## src/rtl/modn_counter_cfg.sv

```systemverilog
// modn_counter_cfg: mod-N counter with a modulus that can be changed at runtime.
// Supports enable, up/down direction, synchronous load, and wrap or saturate mode.
// Emits a registered terminal-count pulse (tc) so instances can cascade.
// Optional feature macro MODN_WRAPCNT_EN adds a saturating 16-bit wrap counter
// output (wrap_cnt). This counter clears on load.
module modn_counter_cfg #(
  parameter int WIDTH   = 8,
  parameter int MOD_RST = 8
) (
  input  logic             clk,
  input  logic             reset_n,
  input  logic             en,
  input  logic             up,
  input  logic             sat,
  input  logic             load,
  input  logic [WIDTH-1:0] load_val,
  input  logic             cfg_we,
  input  logic [WIDTH:0]   cfg_mod,
  output logic [WIDTH-1:0] q,
  output logic [WIDTH:0]   mod_cur,
  output logic             tc,
  output logic             cfg_err
`ifdef MODN_WRAPCNT_EN
  ,
  output logic [15:0]      wrap_cnt
`endif
);

  // Modulus bounds and constants, all held in WIDTH+1 bits so that a modulus
  // of 2**WIDTH is representable.
  localparam logic [WIDTH:0]   MOD_RST_V = (WIDTH+1)'(MOD_RST);
  localparam logic [WIDTH:0]   MIN_MOD   = {{(WIDTH-1){1'b0}}, 2'b10};
  localparam logic [WIDTH:0]   MAX_MOD   = {1'b1, {WIDTH{1'b0}}};
  localparam logic [WIDTH:0]   ONE_X     = {{WIDTH{1'b0}}, 1'b1};
  localparam logic [WIDTH-1:0] ONE_Q     = {{(WIDTH-1){1'b0}}, 1'b1};

  logic [WIDTH:0] q_ext;
  logic [WIDTH:0] mod_m1;
  logic [WIDTH:0] term;
  logic           at_term;
  logic           cfg_ok;
  logic           load_ok;
  logic           wrap_evt;

  assign q_ext    = {1'b0, q};
  assign mod_m1   = mod_cur - ONE_X;
  // The terminal value depends on direction, so changing up re-targets it.
  assign term     = up ? mod_m1 : '0;
  assign at_term  = (q_ext == term);
  assign cfg_ok   = (cfg_mod >= MIN_MOD) && (cfg_mod <= MAX_MOD);
  assign load_ok  = ({1'b0, load_val} < mod_cur);
  // A wrap-mode terminal step only happens when neither cfg_we nor load wins priority.
  assign wrap_evt = !cfg_we && !load && en && at_term && !sat;

  // Counter, modulus and pulse state. Priority order: cfg_we, then load, then en, then hold.
  always_ff @(posedge clk or negedge reset_n) begin
    if (!reset_n) begin
      q       <= '0;
      mod_cur <= MOD_RST_V;
      tc      <= 1'b0;
      cfg_err <= 1'b0;
    end else begin
      // NOTE: non-blocking defaults first; a later assignment in the same
      // block overrides them, which makes tc and cfg_err one-cycle pulses.
      tc      <= 1'b0;
      cfg_err <= 1'b0;
      if (cfg_we) begin
        if (cfg_ok) begin
          mod_cur <= cfg_mod;
          if (q_ext >= cfg_mod) q <= '0;
        end else begin
          cfg_err <= 1'b1;
        end
      end else if (load) begin
        q <= load_ok ? load_val : mod_m1[WIDTH-1:0];
      end else if (en) begin
        if (at_term) begin
          tc <= 1'b1;
          if (!sat) q <= up ? '0 : mod_m1[WIDTH-1:0];
        end else begin
          q <= up ? q + ONE_Q : q - ONE_Q;
        end
      end
    end
  end

`ifdef MODN_WRAPCNT_EN
  // Count wrap-mode terminal events, saturating at all-ones; a load that takes effect clears the count.
  always_ff @(posedge clk or negedge reset_n) begin
    if (!reset_n) begin
      wrap_cnt <= '0;
    end else if (load && !cfg_we) begin
      wrap_cnt <= '0;
    end else if (wrap_evt && (wrap_cnt != 16'hFFFF)) begin
      wrap_cnt <= wrap_cnt + 16'd1;
    end
  end
`endif

endmodule

```

## config.mk

```make
export PLATFORM = asap7
export DESIGN_NAME = modn_counter_cfg
export DESIGN_NICKNAME = d
export VERILOG_FILES = /design/src/rtl/modn_counter_cfg.sv
export SDC_FILE = /design/constraint.sdc
export NUM_CORES = 1
export LEC_CHECK = 0
export BUFFER_PORTS_ARGS = -buffer_cell BUFx2_ASAP7_75t_R
export CAP_MARGIN = 20
export CORE_MARGIN = 1.5
export CORE_UTILIZATION = 30
export CORNER = TC
export DETAILED_ROUTE_END_ITERATION = 6
export HOLD_SLACK_MARGIN = 6.0
export MAX_ROUTING_LAYER = M5
export PLACE_DENSITY = 0.54
export RECOVER_POWER = 25
export SETUP_SLACK_MARGIN = 40.0
export SLEW_MARGIN = 5
export SYNTH_ARGS = -nofsm -noshare
export SYNTH_HDL_FRONTEND = slang
export SYNTH_SLANG_ARGS = --single-unit
```

## constraint.sdc

```tcl
# times in ps, capacitances in fF
create_clock -name clk -period 510 [get_ports clk]
set_clock_uncertainty 20 [all_clocks]
set_input_delay 76.5 -clock clk [delete_from_list [all_inputs] [get_ports clk]]
set_output_delay 76.5 -clock clk [all_outputs]
set_load 0.5 [all_outputs]
```

==> results of run 1 <==
registers in the layout (all words and copies together), names as in the netlist:
register	cells
q	8
tc	1
cfg_err	1
mod_cur	9
report_power, final:
group          switching (uW)  leakage, uW  internal, uW
sequential               17.6      0.00325          46.1
combinational            73.2       0.0231          82.2
clock                    16.2     0.000512          14.3
path summary, 6_finish.rpt:
kind / end / slack, ps / cells past startpoint
hold reg to reg: q[5] / 59 / 2
hold / removal: q[3] / 11 / 1
setup / recovery: q[7] / 57 / 8
setup reg to reg: q[7] / 57 / 8
min in group clk: tc / 19 / 2
max in group asynchronous: mod_cur[3] / 406 / 1
layout by cell type (no fill, tap or decap), types with 4 or more instances in the layout:
cell | Yosys | routed
AND2x2 | 13 | 13
AND3x1 | 15 | 15
AND4x1 | 7 | 7
AO21x1 | 16 | 16
AO221x1 | 5 | 5
AO31x2 | 5 | 5
AOI21x1 | 6 | 6
BUFx2 | 15 | 45
BUFx3 | 1 | 9
DFFASRHQNx1 | 19 | 19
INVx1 | 27 | 27
NAND2x1 | 22 | 22
NOR2x1 | 5 | 5
OA211x2 | 8 | 8
OA21x2 | 23 | 23
OR2x2 | 5 | 5
OR3x1 | 12 | 12
OR4x1 | 10 | 10
TIEHIx1 | 1 | 19
XNOR2x1 | 4 | 4
XNOR2x2 | 14 | 14
layout make-up:
class	count	share of cell area, %
Inverter	27	3.03
Tap cell	76	5.70
Multi-Input combinational cell	203	59.6
Sequential cell	19	18.5
Clock buffer	4	1.09
Timing Repair Buffer	51	9.89
Tie cell	19	2.14
cells by family after synthesis:
group	Yosys count	synth area share, %
AND/OR/NAND/NOR	99	28.8
buffers and inverters	48	9.21
other	1	0.130
flip-flops	19	21.5
XOR/XNOR	21	10.2
adder cells (fa/ha/maj)	4	2.00
AO/OA/AOI/OAI	79	28.2
layer usage:
metal,vias to the layer above,track usage (%),share of wire [%]
M1,1035,-,-
M3,154,11.7,48
M5,0,0.983,2.9
M2,1562,13.3,40
M6,0,-,0
M7,-,-,0
M4,25,1.91,8.4
per-stage QoR:
stage          hold slack, ps  utilization (%)  power [uW]  std cells
6_report                 11.2             36.0         250        399
5_1_grt                  12.3             36.0         259        399
4_1_cts                  12.6             36.0         250        399
3_3_place_gp             60.4             35.6         220        395
2_1_floorplan            29.8                -         194        289
3_5_place_dp             60.0             35.6         220        395
==> results.json, run 1 <==
{
  "powerDensity_mw_per_mm2": 6420,
  "cts.sinks": 19,
  "firstDrtPassIters": 3,
  "synth-main-ff-cell": "DFFASRHQNx1",
  "yosys-top-cells-count": "INVx1, OA21x2, NAND2x1, DFFASRHQNx1, AO21x1",
  "setup_ws_ps": 57.4,
  "stdcell_area_um2": 38.9,
  "vias": 2776,
  "setup.worst_path.end_class": "flop",
  "die_w_um": 13.6,
  "die_h_um": 13.6,
  "clkTransAtPathRegs_ps": 40,
  "clockBufferDepth": 2,
  "max_stage_delay_ps": 101,
  "peakVddDrop_uv": 1490,
  "worstSetupStartpoint": "mod_cur[1]",
  "maxClockFrequency_ghz": 2.21,
  "tightest_slew_ps": 134,
  "finalSetupViolations": 0,
  "netlist_instances": 271,
  "dr_wl_m4_um": 76,
  "required_ps": 521,
  "fillers": 563,
  "synth.top_cell.area_share_pct": 21.5,
  "place_congestion": 0.589,
  "crit_fanout": 11,
  "relSlewSlack_pct": 58.2,
  "critPathTopFamily": "simple AND/OR/NAND/NOR gates",
  "avgRoutedWirePerCell_um": 2.26,
  "async_reset_ff_share_pct": 100,
  "clkLatencyLatePin_ps": 50,
  "ys_seq_area_share_pct": 21.5,
  "ctsHoldBuffers": 0,
  "worst-setup-path-type": "flop to flop",
  "drc": 0,
  "hpwl_um": 717,
  "fin_crit_sh_pct": 88.7,
  "viasPerCell": 6.96,
  "grt_pass1_wl_um": 1320,
  "yosys_warnings": 1,
  "finalSetupTns_ps": 0,
  "crit_buf_inv": 0,
  "rsz0062_at_grt": "false",
  "multi_input_area_um2": 23.2,
  "regArea_um2": 7.20,
  "tritoncts": "built",
  "grt_pass1_vias": 2485,
  "leakage_uw": 0.0269,
  "grt_max_degree": 20,
  "syn_area_um2": 33.5,
  "cp_slowest_cell": "DFFASRHQNx1",
  "place_area_um2": 38.5,
  "io_pins": 43,
  "r2r-start": "mod_cur[1]",
  "grt_usage_pct": 7.50,
  "synthTopCellsByArea": "DFFASRHQNx1, OA21x2, XNOR2x2, NAND2x1, AO21x1",
  "drive_gt1_share_pct": 41.8,
  "grt_overflow_total": 0,
  "synthToLayoutAreaGrowth_pct": 16.0,
  "worstSetupStartpointType": "flop",
  "final_nets": 350,
  "status": "finished clean",
  "core_area_um2": 108,
  "hold_viol": 0,
  "cts_setup_buffers": 0,
  "start_util_pct": 31.1,
  "drtIter0Drc": 59,
  "synth_area_per_cell_um2": 0.124,
  "slew_viol_final": 0,
  "rows": 38,
  "antenna_cells": 0,
  "drt-total-wl_um": 902,
  "maxCapViolCount": 0,
  "die-area_um2": 184,
  "ant_nets": 0,
  "drt-m2-wl_um": 364,
  "cts_root_buf": "BUFx2",
  "ys_types": 41,
  "cts_max_level": 1,
  "cts_buffers": 3,
  "post_cts_resize_count": 0,
  "cp_cell_sequence": "AND5x2, XNOR2x1, AND2x4, OR3x1, OR5x1, OR4x1, OA211x2, OAI22x1",
  "dp_slack_ps": 65.0,
  "hp-class": "input pin to async pin",
  "ys_ff_latch": 19,
  "min_period_ps": 453,
  "yosysMostFrequentCell": "INVx1",
  "io_buffers": 42,
  "synth.largest_area_cell": "DFFASRHQNx1",
  "m3_length_um": 434,
  "cp.arrival_ps": 463
}
No activity file was read; power rests on OpenSTA's default activity.
==> run 2, diff against run 1 <==
- PLACE_DENSITY: 0.54 -> 0.5
==> run 2 against run 1 <==
Routed wire length grew 3.3%; combinational power about the same; register-to-register slack got worse by 6 ps; largest cell class unchanged; final area down 0.45%; critical path depth is the same; global-route usage grew 0.47 points; first-iteration DRC count up 5.1%; die area did not move.
==> results.json, run 2 (same netlist as run 1, synthesis figures left out) <==
{
  "cts_setup_buffers": 0,
  "cts_max_level": 1,
  "io_pins": 43,
  "drc": 0,
  "finalSetupTns_ps": 0,
  "clkLatencyLatePin_ps": 50,
  "io_buffers": 42,
  "ctsHoldBuffers": 0,
  "final_cell_mix": "BUFx2, INVx1, OA21x2",
  "internal_power_uw": 142,
  "viasPerCell": 6.94,
  "tritoncts": "built",
  "avgRoutedWirePerCell_um": 2.35,
  "top_regs": "mod_cur x9, q x8",
  "rows": 38,
  "swShare_pct": 43.1,
  "vias": 2755,
  "fin_crit_sh_pct": 89.9,
  "cts_root_buf": "BUFx2",
  "switchingPower_uw": 107,
  "clockBufferDepth": 2,
  "hold_slack_ps": 9.95,
  "clkTransAtPathRegs_ps": 41,
  "crit_fanout": 11,
  "die_h_um": 13.6,
  "cp.arrival_ps": 469,
  "final_common_cell": "BUFx2",
  "core_area_um2": 108,
  "drtIter0Drc": 62,
  "sequentialPowerShare_pct": 26.2,
  "p_comb_share_pct": 61.5,
  "firstDrtPassIters": 2,
  "tightest_slew_ps": 135,
  "grt_pass1_wl_um": 1410,
  "hpwl_um": 721,
  "hold_viol": 0,
  "relSlewSlack_pct": 57.7,
  "maxClockFrequency_ghz": 2.18,
  "powerDensity_mw_per_mm2": 6430,
  "grt_usage_pct": 7.97,
  "die-area_um2": 184,
  "leakage_uw": 0.0266,
  "final_util_pct": 35.9,
  "slew_viol_final": 0,
  "grt_max_degree": 20,
  "drt-total-wl_um": 932,
  "grt_overflow_total": 0,
  "ant_nets": 0,
  "clkPwrFrac_pct": 12.4,
  "grt_pass1_vias": 2423,
  "rsz0062_at_grt": "false",
  "required_ps": 521,
  "status": "finished clean",
  "die_w_um": 13.6,
  "min_period_ps": 458,
  "synthToLayoutAreaGrowth_pct": 15.5,
  "hp-class": "input pin to async pin",
  "start_util_pct": 31.1,
  "final_nets": 348,
  "fillers": 570,
  "worst-setup-path-type": "flop to flop",
  "largest_reg_flops": 9,
  "finalSetupViolations": 0,
  "place_congestion": 0.571,
  "cts.sinks": 19,
  "antenna_cells": 0,
  "largest-register": "mod_cur",
  "cts_buffers": 3,
  "setup.worst_path.end_class": "flop",
  "maxCapViolCount": 0,
  "post_cts_resize_count": 0,
  "worstSetupStartpointType": "flop",
  "peakVddDrop_uv": 1660,
  "drive_gt1_share_pct": 41.4
}
-- run 2: cell count changes in the layout (fill, tap and decap cells not counted), sizes merged --
cell	before	now
BUF	55	53
-- run 2: path summary, 6_finish.rpt --
check	cells after the start	start	to	slack [ps]
worst max-delay path	8	mod_cur[1]	q[7]	52
worst max register to register	8	mod_cur[1]	q[7]	52
min in group clk	2	en	tc	21
worst min-delay path	1	reset_n	mod_cur[7]	10
worst min register to register	1	q[7]	q[7]	59
max in group asynchronous	1	reset_n	mod_cur[3]	409
-- run 2: routing by layer --
metal / routed length [um] / vias up / track usage (%)
M1: - / 1033 / -
M2: 400 / 1548 / 15.4
M3: 440 / 152 / 11.6
M4: 64 / 22 / 1.63
M5: 26 / 0 / 1.21
M6: 0 / 0 / -
M7: 0 / - / -
-- run 2: cell type report --
| type | instances | area [um2] | share of cell area, % |
|---|---|---|---|
| repair buffers | 49 | 3.67 | 9.48 |
| clock buffers | 4 | 0.423 | 1.09 |
| flip-flops and latches | 19 | 7.20 | 18.6 |
| well taps | 76 | 2.22 | 5.72 |
| inverters | 27 | 1.18 | 3.05 |
| tie cells | 19 | 0.831 | 2.15 |
| multi-input cells | 203 | 23.2 | 59.9 |
-- run 2: power groups by stage --
stage	sequential, uW	combinational, uW	clock [uW]
CTS	65.0	153	31.3
detailed placement	66.4	153	0
global placement	66.3	153	0
floorplan	55.0	139	0
global route	66.4	160	32.6
finish	65.1	153	30.8
-- run 2: per-stage QoR --
stage          setup slack [ps]  total power (uW)  instance area, um2  cells
3_3_place_gp               65.1               220                38.3    393
5_1_grt                    40.4               259                38.7    397
6_report                   51.6               249                38.7    397
4_1_cts                    55.9               249                38.7    397
2_1_floorplan              53.7               194                34.3    289
3_5_place_dp               63.6               219                38.3    393
-- run 2: critical path: stages (launching register included) --
cell         delay (ps)
DFFASRHQNx1         102
AND5x2               58
XNOR2x1              29
AND2x4               24
OR3x1                26
OR5x1                77
OR4x1                46
OA211x2              37
OAI22x1              15
==> run 3, diff against run 2 <==
- clock period: 510 -> 594 ps (I/O delays scaled with it)
==> run 3 against run 2 <==
Non-clock buffer count fell by 6; via count fell by 3.0%; first-iteration DRC count increased by 42%; global-route usage fell by 0.27 points.
==> results.json, run 3 (same netlist as run 1, synthesis figures left out) <==
{
  "clkPwrFrac_pct": 12.4,
  "die_w_um": 13.6,
  "ctsHoldBuffers": 0,
  "cts_max_level": 1,
  "powerDensity_mw_per_mm2": 5490,
  "rr_endpoint": "q[5]",
  "start_util_pct": 31.1,
  "sequentialPowerShare_pct": 28.0,
  "swShare_pct": 42.9,
  "grt_max_degree": 22,
  "drt-m2-wl_um": 362,
  "r2r_slack_ps": 129,
  "drt-total-wl_um": 896,
  "viasPerCell": 6.83,
  "finalSetupViolations": 0,
  "ant_nets": 0,
  "synthToLayoutAreaGrowth_pct": 13.9,
  "grt_pass1_vias": 2543,
  "clkTransAtPathRegs_ps": 38,
  "tritoncts": "built",
  "cts_setup_buffers": 0,
  "peakVddDrop_uv": 1320,
  "clkLatencyLatePin_ps": 49,
  "leakage_uw": 0.0259,
  "cts.sinks": 19,
  "finalSetupTns_ps": 0,
  "highest_layer": "M5",
  "ff2ff_path_depth": 8,
  "clockBufferDepth": 2,
  "drtIter0Drc": 88,
  "top_regs": "mod_cur x9, q x8",
  "setup_ws_ps": 129,
  "status": "finished clean",
  "total_power_uw": 210,
  "cts_root_buf": "BUFx2",
  "slew_viol_final": 0,
  "cp.arrival_ps": 476,
  "io_pins": 43,
  "place_congestion": 0.557,
  "final_nets": 342,
  "required_ps": 605,
  "core_area_um2": 108,
  "p_comb_share_pct": 59.6,
  "largest-register": "mod_cur",
  "switchingPower_uw": 90.1,
  "tightest_slew_ps": 131,
  "grt_pass1_wl_um": 1360,
  "fin_crit_sh_pct": 78.3,
  "setup.worst_path.end_class": "flop",
  "die_h_um": 13.6,
  "antenna_cells": 0,
  "grt_usage_pct": 7.70,
  "min_period_ps": 465,
  "vias": 2672,
  "cts_buffers": 3,
  "final_common_cell": "BUFx2",
  "maxClockFrequency_ghz": 2.15,
  "crit_fanout": 11,
  "avgRoutedWirePerCell_um": 2.29,
  "internal_power_uw": 120,
  "worstSetupStartpointType": "flop",
  "die-area_um2": 184,
  "hp-class": "input pin to async pin",
  "io_buffers": 42,
  "final_cell_mix": "BUFx2, INVx1, OA21x2",
  "drc": 0,
  "dr_wl_m4_um": 65,
  "worst-setup-path-type": "flop to flop",
  "largest_reg_flops": 9,
  "rows": 38,
  "m3_length_um": 439,
  "maxCapViolCount": 0,
  "hold_viol": 0,
  "r2r-start": "mod_cur[0]",
  "grt_overflow_total": 0,
  "firstDrtPassIters": 2,
  "drive_gt1_share_pct": 40.3,
  "dp_slack_ps": 113,
  "fillers": 563,
  "rsz0062_at_grt": "false",
  "post_cts_resize_count": 0,
  "hpwl_um": 692,
  "relSlewSlack_pct": 58.9
}
run 3: cell types whose count changed in the layout (fill, tap and decap cells not counted), sizes merged:
cell	before	now
BUF	53	47
run 3: worst max-delay path by stage:
stage | from | to | slack, ps | depth (start not counted)
global route | mod_cur[0] | q[2] | 119 | 8
finish | mod_cur[0] | q[5] | 129 | 8
global placement | up | q[7] | 120 | 11
CTS | mod_cur[0] | q[5] | 129 | 8
detailed placement | up | q[7] | 113 | 11
floorplan | up | q[7] | 125 | 11
run 3: area by class of cell:
cell class,count,area (um2),area share [%]
Inverter,27,1.18,3.09
Timing Repair Buffer,43,3.15,8.24
Tap cell,76,2.22,5.80
Sequential cell,19,7.20,18.8
Tie cell,19,0.831,2.17
Clock buffer,4,0.423,1.11
Multi-Input combinational cell,203,23.2,60.7
run 3: power by group through the flow:
| stage | logic (uW) | registers (uW) | clock network [uW] |
|---|---|---|---|
| 5_1_grt | 132 | 60.1 | 27.5 |
| 6_report | 125 | 58.8 | 26.0 |
| 3_3_place_gp | 126 | 60.0 | 0 |
| 2_1_floorplan | 119 | 47.3 | 0 |
| 3_5_place_dp | 125 | 60.0 | 0 |
| 4_1_cts | 126 | 58.8 | 26.5 |
run 3: critical path, cell delays in order (launching register included):
cell         delay, ps
DFFASRHQNx1        108
AND5x2              58
XNOR2x1             30
AND2x4              24
OR3x1               26
OR5x1               78
OR4x1               47
OA211x2             37
OAI22x1             15
run 3: layer usage:
layer	vias up	global-route usage (%)
M4	22	1.81
M7	-	-
M3	124	12.2
M6	0	-
M1	1022	-
M2	1504	13.4
M5	0	1.21
run 3: metrics by stage:
stage	cells	hold WS (ps)	utilization [%]	cell area, um2
after detailed placement	387	60.0	35.0	37.8
after global placement	387	59.6	35.0	37.8
after CTS	391	26.4	35.4	38.2
final	391	25.4	35.4	38.2
after floorplan	289	42.4	-	34.3
after global routing	391	25.3	35.4	38.2
